===== src/rtl/csa_resolve_40.sv =====
// Carry-save to binary resolver: sum_out = c + s, resolved CHUNK bits per cycle
// with a registered inter-chunk carry and valid/ready handshakes on both sides.
module csa_resolve_40 #(
    parameter int unsigned WIDTH = 40,
    parameter int unsigned CHUNK = 8
) (
    input  logic             clk,
    input  logic             rst,
    input  logic             in_valid,
    output logic             in_ready,
    input  logic [WIDTH-1:0] c_in,
    input  logic [WIDTH-1:0] s_in,
    output logic             out_valid,
    input  logic             out_ready,
    output logic [WIDTH-1:0] sum_out,
    output logic             cout
);

    localparam int unsigned N    = WIDTH / CHUNK;
    localparam int unsigned CW   = (N > 1) ? $clog2(N) : 1;
    localparam int unsigned CS_W = CHUNK + 1;

    typedef enum logic [1:0] {
        IDLE = 2'd0,
        BUSY = 2'd1,
        DONE = 2'd2
    } state_t;

    state_t             state_q, state_d;
    logic [WIDTH-1:0]   c_q, c_d;
    logic [WIDTH-1:0]   s_q, s_d;
    logic [WIDTH-1:0]   sum_q, sum_d;
    logic [CW-1:0]      cnt_q, cnt_d;
    logic               carry_q, carry_d;
    logic               cout_q, cout_d;
    logic               in_ready_q, in_ready_d;
    logic               out_valid_q, out_valid_d;
    logic [CS_W-1:0]    chunk_sum;
    int unsigned        base;

    // State and datapath registers
    always_ff @(posedge clk) begin
        if (rst) begin
            state_q     <= IDLE;
            c_q         <= '0;
            s_q         <= '0;
            sum_q       <= '0;
            cnt_q       <= '0;
            carry_q     <= 1'b0;
            cout_q      <= 1'b0;
            in_ready_q  <= 1'b1;
            out_valid_q <= 1'b0;
        end else begin
            state_q     <= state_d;
            c_q         <= c_d;
            s_q         <= s_d;
            sum_q       <= sum_d;
            cnt_q       <= cnt_d;
            carry_q     <= carry_d;
            cout_q      <= cout_d;
            in_ready_q  <= in_ready_d;
            out_valid_q <= out_valid_d;
        end
    end

    // Next-state, chunk addition and handshake outputs
    always_comb begin
        state_d     = state_q;
        c_d         = c_q;
        s_d         = s_q;
        sum_d       = sum_q;
        cnt_d       = cnt_q;
        carry_d     = carry_q;
        cout_d      = cout_q;
        in_ready_d  = in_ready_q;
        out_valid_d = out_valid_q;

        base      = CHUNK * 32'(cnt_q);
        chunk_sum = CS_W'(c_q[base +: CHUNK]) + CS_W'(s_q[base +: CHUNK]) + CS_W'(carry_q);

        case (state_q)
            IDLE: begin
                if (in_valid) begin
                    c_d        = c_in;
                    s_d        = s_in;
                    cnt_d      = '0;
                    carry_d    = 1'b0;
                    in_ready_d = 1'b0;
                    state_d    = BUSY;
                end
            end
            BUSY: begin
                sum_d[base +: CHUNK] = chunk_sum[CHUNK-1:0];
                carry_d              = chunk_sum[CHUNK];
                // Counter stops at N-1 so it never leaves its legal range
                if (cnt_q == CW'(N - 1)) begin
                    cout_d      = chunk_sum[CHUNK];
                    out_valid_d = 1'b1;
                    state_d     = DONE;
                end else begin
                    cnt_d = cnt_q + CW'(1);
                end
            end
            DONE: begin
                if (out_ready) begin
                    out_valid_d = 1'b0;
                    in_ready_d  = 1'b1;
                    state_d     = IDLE;
                end
            end
            default: begin
                out_valid_d = 1'b0;
                in_ready_d  = 1'b1;
                state_d     = IDLE;
            end
        endcase
    end

    assign in_ready  = in_ready_q;
    assign out_valid = out_valid_q;
    assign sum_out   = sum_q;
    assign cout      = cout_q;

endmodule


===== config.mk =====
export PLATFORM = asap7
export DESIGN_NAME = csa_resolve_40
export DESIGN_NICKNAME = d
export VERILOG_FILES = /design/src/rtl/csa_resolve_40.sv
export SDC_FILE = /design/constraint.sdc
export NUM_CORES = 1
export LEC_CHECK = 0
export BUFFER_PORTS_ARGS = -buffer_cell BUFx3_ASAP7_75t_R
export CELL_PAD_IN_SITES_DETAIL_PLACEMENT = 1
export CELL_PAD_IN_SITES_GLOBAL_PLACEMENT = 1
export CORE_AREA = 1.2 1.2 17.7 17.9
export CORNER = TC
export DETAILED_ROUTE_END_ITERATION = 8
export DIE_AREA = 0 0 18.9 19.1
export PLACE_DENSITY_LB_ADDON = 0.1
export SETUP_SLACK_MARGIN = 15.0
export SYNTH_ARGS = -nofsm -noshare
export SYNTH_HDL_FRONTEND = slang
export SYNTH_SLANG_ARGS = --single-unit

===== constraint.sdc =====
# times in ps, capacitances in fF
create_clock -name clk -period 545 [get_ports clk]
set_clock_uncertainty 20 [all_clocks]
set_input_delay 54.5 -clock clk [delete_from_list [all_inputs] [get_ports clk]]
set_output_delay 54.5 -clock clk [all_outputs]
set_load 1 [all_outputs]

==> flow_summary_export.csv, run 1 <==
group,metric,value,unit
timing,worst_slew_pin_slew,215,ps
critical_path,crit_top_cell,"AO221x1",
route,drcViolationCount,0,
synth,ys_seq_area_frac,0.402,
route,wl_per_cell,2.14,um
critical_path,crit-reg2reg-launch,"cnt_q[1]$_SDFFE_PP0P_",
critical_path,startpoint_type,"flop",
timing,setup_viol,0,
global_routing,grt_pass1_vias,7340,
synth,syn_area,93.5,um2
synth,synth.top_cell.area_share,0.402,
critical_path,slowest_stage,"DFFHQNx2",
layout,final_layout_size_suffix_gt1_frac,0.548,
floorplan,core,270,um2
power_and_ir_drop,p_leak,0.113,uW
floorplan,die_area,361,um2
route,drt_iter0_markers,212,
timing,setup_ws,48.8,ps
layout,fin_util,0.453,
timing,period_share,0.911,
synth,yosysTopAreaCell,"DFFHQNx1",
route,first_pass_iters,3,
critical_path,cpPeakStageDelay,101,ps
global_routing,grt_usage,0.0798,
global_routing,grt_max_degree,55,
timing,relSlewSlack,0.329,
critical_path,worstPathMaxFanout,24,
clock_network,cts_buffers,17,
power_and_ir_drop,seqPwrFrac,0.403,
route,routed_wl,2380,um
floorplan,row_count,61,
power_and_ir_drop,p_sw,205,uW
clock_network,clk_latency,87,ps
placement,io_buffers,126,
clock_network,cts.sinks,129,
placement,gp_congestion,0.544,
synth,syn_avg_cell_area,0.132,um2
route,antenna_left,0,
timing,slew_violations,0,
clock_network,clockBufferDepth,2,
clock_network,htree_levels,4,
route,avgViaCountPerCell,6.54,
synth,syn-num-nets,797,
clock_network,cts.reportedPaths.clkPinSlew,15,ps
synth,netlist_instances,711,
floorplan,io_pins,127,
floorplan,die_w,18.9,um
clock_network,cts_setup_buffers,0,
clock_network,cts_resized,0,
power_and_ir_drop,internal_power,588,uW
clock_network,cts_hold_buffers,166,
floorplan,initial_core_util,0.346,
synth,ys_ff_latch,129,
power_and_ir_drop,swShare,0.259,
power_and_ir_drop,comb_power_share,0.201,
layout,layout_commonest_cell,"BUFx2",
clock_network,clockRootBuffer,"BUFx4",
placement,place.detailed.hpwl,1740,um
critical_path,worstPathRequired,600,ps
timing,fmax,2020,MHz
global_routing,gr-total-overflow,0,
floorplan,dieHeight,19.1,um
route,num_vias,7281,
layout,syn_to_final_growth,30.9,%
global_routing,grt_pass1_wl,3740,um
power_and_ir_drop,fin_total_pwr,793,uW
synth,yosys.cell_types.count,35,
synth,yosysWarnings,1,
critical_path,cp-end-kind,"flop",
power_and_ir_drop,powerDensity,6480,nW/um2
clock_network,cts_tree,"built",
flow_run,drv_cap,0,
critical_path,cp-startpoint,"cnt_q[1]$_SDFFE_PP0P_",
timing,timing.setup.tns,0,ps
placement,pre_cts_ws,58.8,ps
power_and_ir_drop,max-vdd-ir-drop,2200,uV
power_and_ir_drop,clock_power_share,0.396,
critical_path,critPathKind,"flop to flop",
layout,mostFrequentLayoutCells,"BUFx2, BUFx3, OA211x2",
timing,hold_viol,0,
critical_path,crit_chain,"BUFx3 -> AND2x2 -> AOI21x1 -> AO221x1 -> FAx1 -> INVx1 -> MAJx2 -> AO221x1 -> AND3x1 -> XNOR2x2 -> OA211x2",
outcome,status,"complete, no violations",
layout,antenna_cells,0,
timing,fin_crit,496,ps
min_path,holdCritStartpoint,"c_in[19]",
layout,fill_cells,1768,
timing,rsz0062_at_grt,"false",
layout,fin_nets,1064,
critical_path,arrival,551,ps
min_path,hold_path.class,"input port to flop",
synth,yosys-top-cells-area,"DFFHQNx1, OA211x2, NAND2x1",
## path summary, 6_finish.rpt
path	to	slack [ps]	cells past startpoint
min	c_q[19]$_SDFFE_PP0P_	12	4
min reg2reg	out_valid$_SDFFE_PP0P_	33	1
max reg2reg	sum_out[30]$_SDFFE_PP0P_	49	11
max	sum_out[30]$_SDFFE_PP0P_	49	11
## power by group through the flow
stage | clock, uW | sequential (uW) | combinational [uW]
4_1_cts | 318 | 320 | 160
5_1_grt | 328 | 321 | 168
3_5_place_dp | 0 | 328 | 140
2_1_floorplan | 0 | 324 | 111
3_3_place_gp | 0 | 329 | 139
6_report | 315 | 320 | 159
## cell families after synthesis
group | after synthesis | synth area share
AO/OA/AOI/OAI | 218 | 0.276
XOR/XNOR | 10 | 0.0171
adder cells (fa/ha/maj) | 7 | 0.0114
buffers and inverters | 138 | 0.0892
flip-flops | 129 | 0.402
AND/OR/NAND/NOR | 209 | 0.204
## worst max-delay path: cells and delay by family, from the launching register on
family	cells	cell delay, ps
adder cells (fa/ha/maj)	2	54
flip-flops	1	101
AND/OR/NAND/NOR	2	66
buffers and inverters	2	78
XOR/XNOR	1	45
AO/OA/AOI/OAI	4	115
## routing by layer
metal	part of all wire	global-route usage	vias to the layer above	wire length (um)
M6	0	0	0	0
M7	0	0	-	0
M5	0.037	0.0247	0	88
M1	-	-	2972	-
M2	0.42	0.176	3965	995
M4	0.042	0.0196	76	101
M3	0.50	0.167	268	1190
## flip-flops by register name, indices dropped and copies added (netlist names)
signal and cells:
c_q 40, s_q 40, sum_out 40, cnt_q 3, state_q 2, carry_q 1, cout 1, in_ready 1
out_valid 1
## final cells by class
type	instances	area [um2]	area share
Tap cell	122	3.56	0.0291
Clock inverter	4	0.350	0.00286
Multi-Input combinational cell	444	47.6	0.388
Timing Repair Buffer	307	24.6	0.201
Clock buffer	28	5.23	0.0428
Sequential cell	129	37.6	0.307
Inverter	79	3.48	0.0285
## through the flow
step / hold WS, ps / area, um2 / std cells
after floorplan: 31.6 / 93.5 / 711
after CTS: 11.7 / 122 / 1113
after global routing: 7.42 / 122 / 1113
final: 12.2 / 122 / 1113
after global placement: 33.7 / 105 / 915
after detailed placement: 34.1 / 105 / 915
## cell usage after synthesis, drive strengths merged
master	count
NAND3	4
DFFHQN	129
OA21	17
BUF	59
OR4	7
XOR2	3
AOI21	14
OA31	6
AO32	5
OR2	11
OA211	138
AO211	2
AND4	1
OA22	1
NOR3	4
OAI21	8
AND3	9
INV	79
NAND2	135
MAJ	5
AOI221	1
AO22	1
OR3	7
AOI22	1
NOR2	22
FA	2
XNOR2	7
AO21	18
AO221	6
AND2	9
No activity file was read; power rests on OpenSTA's default activity.
==> run 2, diff against run 1 <==
Settings changed: BUFFER_PORTS_ARGS -buffer_cell BUFx3_ASAP7_75t_R to -buffer_cell BUFx2_ASAP7_75t_R.
==> run 2 against run 1 <==
  * Via count rose by 0.16%
  * Global-route usage hardly changed
  * Count of clock-buffer cells in the layout decreased by 7
  * Critical path depth unchanged
  * Clock power increased by 5%
  * Die area unchanged
  * Fmax increased by 0.13%
  * Worst hold slack better by 0.48 ps
  * Largest cell class unchanged
==> flow_summary_export.csv, run 2 (same netlist as run 1, synthesis figures left out) <==
group,metric,value,unit
route,drt_iter0_markers,181,
layout,fin_nets,1062,
clock_network,cts_resized,0,
critical_path,worstPathRequired,600,ps
global_routing,gr-total-overflow,0,
route,wl_per_cell,2.15,um
clock_network,clk_latency,84,ps
route,drcViolationCount,0,
timing,fin_crit,496,ps
route,routed_wl,2390,um
critical_path,worstPathMaxFanout,22,
layout,layout_commonest_cell,"BUFx2",
floorplan,die_w,18.9,um
global_routing,grt_max_degree,60,
timing,period_share,0.909,
power_and_ir_drop,fin_total_pwr,803,uW
placement,place_inst,914,
route,num_vias,7293,
timing,timing.setup.tns,0,ps
clock_network,htree_levels,4,
route,antenna_left,0,
clock_network,cts_tree,"built",
clock_network,cts_buffers,17,
floorplan,initial_core_util,0.346,
placement,place.detailed.hpwl,1720,um
critical_path,critPathKind,"flop to flop",
layout,antenna_cells,0,
layout,fin_util,0.447,
critical_path,slowest_stage,"DFFHQNx2",
floorplan,row_count,61,
route,first_pass_iters,4,
critical_path,ff2ff_setup_slack,49,ps
power_and_ir_drop,seqPwrFrac,0.398,
timing,setup_viol,0,
timing,slew_violations,0,
timing,fmax,2020,MHz
min_path,hold_depth,3,
global_routing,grt_pass1_vias,7365,
clock_network,clockRootBuffer,"BUFx4",
clock_network,cts.reportedPaths.clkPinSlew,16,ps
power_and_ir_drop,internal_power,583,uW
critical_path,cpPeakStageDelay,105,ps
critical_path,arrival,551,ps
critical_path,crit_top_cell,"AO221x1",
timing,relSlewSlack,0.457,
layout,mostFrequentLayoutCells,"BUFx2, OA211x2, NAND2x1",
clock_network,clockBufferDepth,2,
floorplan,die_area,361,um2
global_routing,grt_usage,0.0801,
critical_path,crit-reg2reg-launch,"cnt_q[1]$_SDFFE_PP0P_",
power_and_ir_drop,powerDensity,6640,nW/um2
global_routing,grt_pass1_wl,3760,um
timing,rsz0062_at_grt,"false",
critical_path,cp-end-kind,"flop",
critical_path,startpoint_type,"flop",
power_and_ir_drop,swShare,0.274,
clock_network,cts.sinks,129,
timing,hold_viol,0,
power_and_ir_drop,max-vdd-ir-drop,2890,uV
critical_path,r2r-end,"sum_out[30]$_SDFFE_PP0P_",
min_path,holdCritStartpoint,"rst",
min_path,hold_path.class,"input port to flop",
floorplan,io_pins,127,
floorplan,dieHeight,19.1,um
layout,final_layout_size_suffix_gt1_frac,0.547,
power_and_ir_drop,p_sw,220,uW
timing,worst_hold_slack,12.7,ps
route,avgViaCountPerCell,6.56,
flow_run,drv_cap,0,
critical_path,reg2regPathDepth,11,
critical_path,crit_chain,"BUFx3 -> AND2x2 -> AOI21x1 -> AO221x1 -> FAx1 -> INVx1 -> MAJx2 -> AO221x1 -> AND3x1 -> XNOR2x2 -> OA211x2",
placement,gp_congestion,0.537,
outcome,status,"complete, no violations",
power_and_ir_drop,clock_power_share,0.411,
power_and_ir_drop,comb_power_share,0.192,
layout,final_cell_count_no_fill,1111,
power_and_ir_drop,p_leak,0.108,uW
layout,syn_to_final_growth,29.3,%
min_path,worstHoldEndpoint,"cnt_q[2]$_SDFFE_PP0P_",
floorplan,core,270,um2
timing,worst_slew_pin_slew,174,ps
placement,io_buffers,126,
## run 2: cell count changes in the layout (fill, tap and decap cells not counted)
cell          before  now
BUFx10            21   17
BUFx2            168  291
BUFx24             1    3
BUFx3            139   11
BUFx4f             4    1
BUFx6f             1    2
CKINVDCx5p33       0    1
INVx3              2    5
INVx5              2    1
INVx6              0    4
## run 2: worst max-delay path by stage
stage                                     start  cells past startpoint                  endpoint  slack, ps
after global routing      cnt_q[1]$_SDFFE_PP0P_                     11   sum_out[6]$_SDFFE_PP0P_         32
after detailed placement  cnt_q[0]$_SDFFE_PP0P_                     12  sum_out[30]$_SDFFE_PP0P_         52
after global placement    cnt_q[0]$_SDFFE_PP0P_                     12  sum_out[30]$_SDFFE_PP0P_         60
final                     cnt_q[1]$_SDFFE_PP0P_                     11  sum_out[30]$_SDFFE_PP0P_         49
after floorplan           cnt_q[1]$_SDFFE_PP0P_                     16   sum_out[6]$_SDFFE_PP0P_         21
after CTS                 cnt_q[0]$_SDFFE_PP0P_                     12  sum_out[30]$_SDFFE_PP0P_         53
## run 2: timing repair
action | in CTS | in global routing
hold buffers | 164 | 1
endpoints found under the hold margin | 82 | 1
setup buffers | 0 | 0
## run 2: power by group through the flow
| stage | clock network, uW | logic, uW | registers (uW) |
|---|---|---|---|
| after floorplan | 0 | 111 | 324 |
| after global placement | 0 | 134 | 328 |
| after detailed placement | 0 | 135 | 328 |
| after CTS | 334 | 155 | 320 |
| after global routing | 342 | 162 | 320 |
| final | 330 | 154 | 319 |
## run 2: metrics by stage
step | area [um2] | setup slack (ps)
final | 121 | 49.4
after global routing | 121 | 32.3
after CTS | 121 | 52.5
after detailed placement | 103 | 51.7
after global placement | 103 | 59.6
after floorplan | 93.5 | 21.0
## run 2: final cells by class
class                   instances  area (um2)
repair buffers                305        22.7
flip-flops and latches        129        37.6
multi-input cells             444        47.6
inverters                      79        3.48
clock inverters                11        1.25
clock buffers                  21        4.80
well taps                     122        3.56
fillers                      1782         149
## run 2: metal layers
layer	wire, um	track usage	vias up
M1	-	-	2968
M2	1000	0.175	4003
M3	1200	0.168	251
M4	104	0.0221	71
M5	83	0.0230	0
M6	0	0	0
M7	0	0	-
## run 2: critical path: cells and delay by family, from the launching register on
family	cells	cell delay [ps]
XOR/XNOR	1	44
flip-flops	1	105
adder cells (fa/ha/maj)	2	54
buffers and inverters	2	76
AND/OR/NAND/NOR	2	66
AO/OA/AOI/OAI	4	113
==> run 3, diff against run 2 <==
Settings changed: BUFFER_PORTS_ARGS -buffer_cell BUFx2_ASAP7_75t_R to default, DONT_BUFFER_PORTS from default to 1, GPL_TIMING_DRIVEN from default to 1.
==> run 3 against run 2 <==
  * Combinational power about the same
  * Worst setup slack improved by 2.1 ps
  * Register-to-register slack improved by 2 ps
  * Critical path type unchanged
  * Largest cell class unchanged
==> flow_summary_export.csv, run 3 (same netlist as run 1, synthesis figures left out) <==
group,metric,value,unit
layout,fill_cells,1736,
clock_network,clockRootBuffer,"BUFx4",
route,routed_wl,2480,um
floorplan,die_w,18.9,um
outcome,status,"complete, no violations",
power_and_ir_drop,powerDensity,6580,nW/um2
placement,pre_cts_ws,60.0,ps
layout,syn_to_final_growth,24.4,%
clock_network,cts_hold_buffers,165,
clock_network,htree_levels,4,
route,drcViolationCount,0,
power_and_ir_drop,p_leak,0.103,uW
route,wl_m3,1220,um
clock_network,cts_tree,"built",
floorplan,initial_core_util,0.346,
global_routing,grt_pass1_wl,3630,um
timing,timing.setup.tns,0,ps
floorplan,die_area,361,um2
placement,place.detailed.hpwl,1660,um
critical_path,crit_chain,"BUFx3 -> AND2x2 -> AOI21x1 -> AO221x1 -> FAx1 -> INVx1 -> MAJx2 -> AO221x1 -> AND3x1 -> XNOR2x2 -> OA211x2",
layout,layout_commonest_cell,"BUFx2",
route,m4_length,126,um
min_path,hold_path.class,"input port to flop",
clock_network,cts.sinks,129,
power_and_ir_drop,max-vdd-ir-drop,2530,uV
timing,rsz0062_at_grt,"false",
critical_path,cpPeakStageDelay,98,ps
clock_network,cts_resized,0,
critical_path,cp-end-kind,"flop",
global_routing,grt_pass1_vias,6835,
timing,setup_ws,51.5,ps
layout,fin_util,0.430,
route,wl_per_cell,2.32,um
route,first_pass_iters,4,
layout,antenna_cells,0,
critical_path,critPathKind,"flop to flop",
route,drt_iter0_markers,225,
route,avgViaCountPerCell,6.80,
timing,period_share,0.905,
timing,fin_crit,493,ps
global_routing,gr-total-overflow,0,
clock_network,cts.reportedPaths.clkPinSlew,16,ps
layout,final_layout_size_suffix_gt1_frac,0.525,
layout,mostFrequentLayoutCells,"BUFx2, OA211x2, NAND2x1",
critical_path,worstPathMaxFanout,25,
global_routing,grt_max_degree,117,
layout,fin_nets,1016,
critical_path,worstPathRequired,600,ps
critical_path,crit_top_cell,"AO221x1",
timing,relSlewSlack,0.197,
floorplan,io_pins,127,
timing,worst_slew_pin_slew,257,ps
placement,gp_congestion,0.540,
floorplan,dieHeight,19.1,um
clock_network,clk_latency,85,ps
placement,io_buffers,0,
route,num_vias,7246,
critical_path,arrival,548,ps
timing,slew_violations,0,
timing,hold_viol,0,
flow_run,drv_cap,0,
route,m2_length,1030,um
clock_network,clockBufferDepth,2,
critical_path,startpoint_type,"flop",
critical_path,slowest_stage,"DFFHQNx2",
clock_network,cts_setup_buffers,0,
timing,fmax,2030,MHz
timing,setup_viol,0,
floorplan,core,270,um2
clock_network,cts_buffers,17,
floorplan,row_count,61,
global_routing,grt_usage,0.0791,
route,antenna_left,0,
==> run 3: cell types whose count changed in the layout (fill, tap and decap cells not counted), sizes merged <==
| cell | before | now |
|---|---|---|
| CKINVDC | 1 | 0 |
| BUF | 326 | 281 |
==> run 3: metal layers <==
metal | part of all wire | vias to the layer above | GRT usage
M1 | - | 2876 | -
M2 | 0.41 | 4007 | 0.176
M3 | 0.49 | 281 | 0.159
M4 | 0.051 | 82 | 0.0221
M5 | 0.043 | 0 | 0.0280
M6 | 0 | 0 | 0
M7 | 0 | - | 0
==> run 3: per-stage QoR <==
step,power (uW),hold slack [ps],cells,instance area [um2]
6_report,766,6.28,1065,116
3_5_place_dp,448,33.3,785,93.3
5_1_grt,785,5.10,1065,116
4_1_cts,757,-22.5,982,110
2_1_floorplan,436,31.6,711,93.5
3_3_place_gp,447,32.9,785,93.3
==> run 3: cell type report <==
| cell class | instances | area, um2 | share of cell area |
|---|---|---|---|
| Multi-Input combinational cell | 444 | 47.6 | 0.409 |
| Sequential cell | 129 | 37.6 | 0.323 |
| Timing Repair Buffer | 259 | 19.2 | 0.165 |
| Clock buffer | 22 | 4.08 | 0.0351 |
| Tap cell | 122 | 3.56 | 0.0306 |
| Inverter | 79 | 3.48 | 0.0299 |
| Clock inverter | 10 | 0.904 | 0.00777 |
==> run 3: final timing paths <==
check                                       startpoint                 endpoint  slack (ps)  cells after the start
worst min register to register  out_valid$_SDFFE_PP0P_   out_valid$_SDFFE_PP0P_          33                      1
worst min-delay path                          in_valid    in_ready$_SDFFE_PP1P_           6                      3
worst max-delay path             cnt_q[1]$_SDFFE_PP0P_  sum_out[6]$_SDFFE_PP0P_          52                     11
worst max register to register   cnt_q[1]$_SDFFE_PP0P_  sum_out[6]$_SDFFE_PP0P_          52                     11
==> run 3: where the power goes <==
group / switching (uW) / internal (uW) / total (uW) / leakage [uW]
combinational: 72.8 / 83.7 / 157 / 0.0669
sequential: 16.0 / 303 / 319 / 0.0290
clock: 128 / 161 / 290 / 0.00706
total: 217 / 548 / 766 / 0.103
==> run 3: worst max-delay path, delay by kind of cell, from the launching register on <==
kind | cells | cell delay, ps
AOI/OAI and AO/OA | 4 | 114
xor gates and xnor gates | 1 | 44
adders and majority gates | 2 | 54
buffers and inverters | 2 | 77
DFF | 1 | 98
and+or+nand+nor | 2 | 68
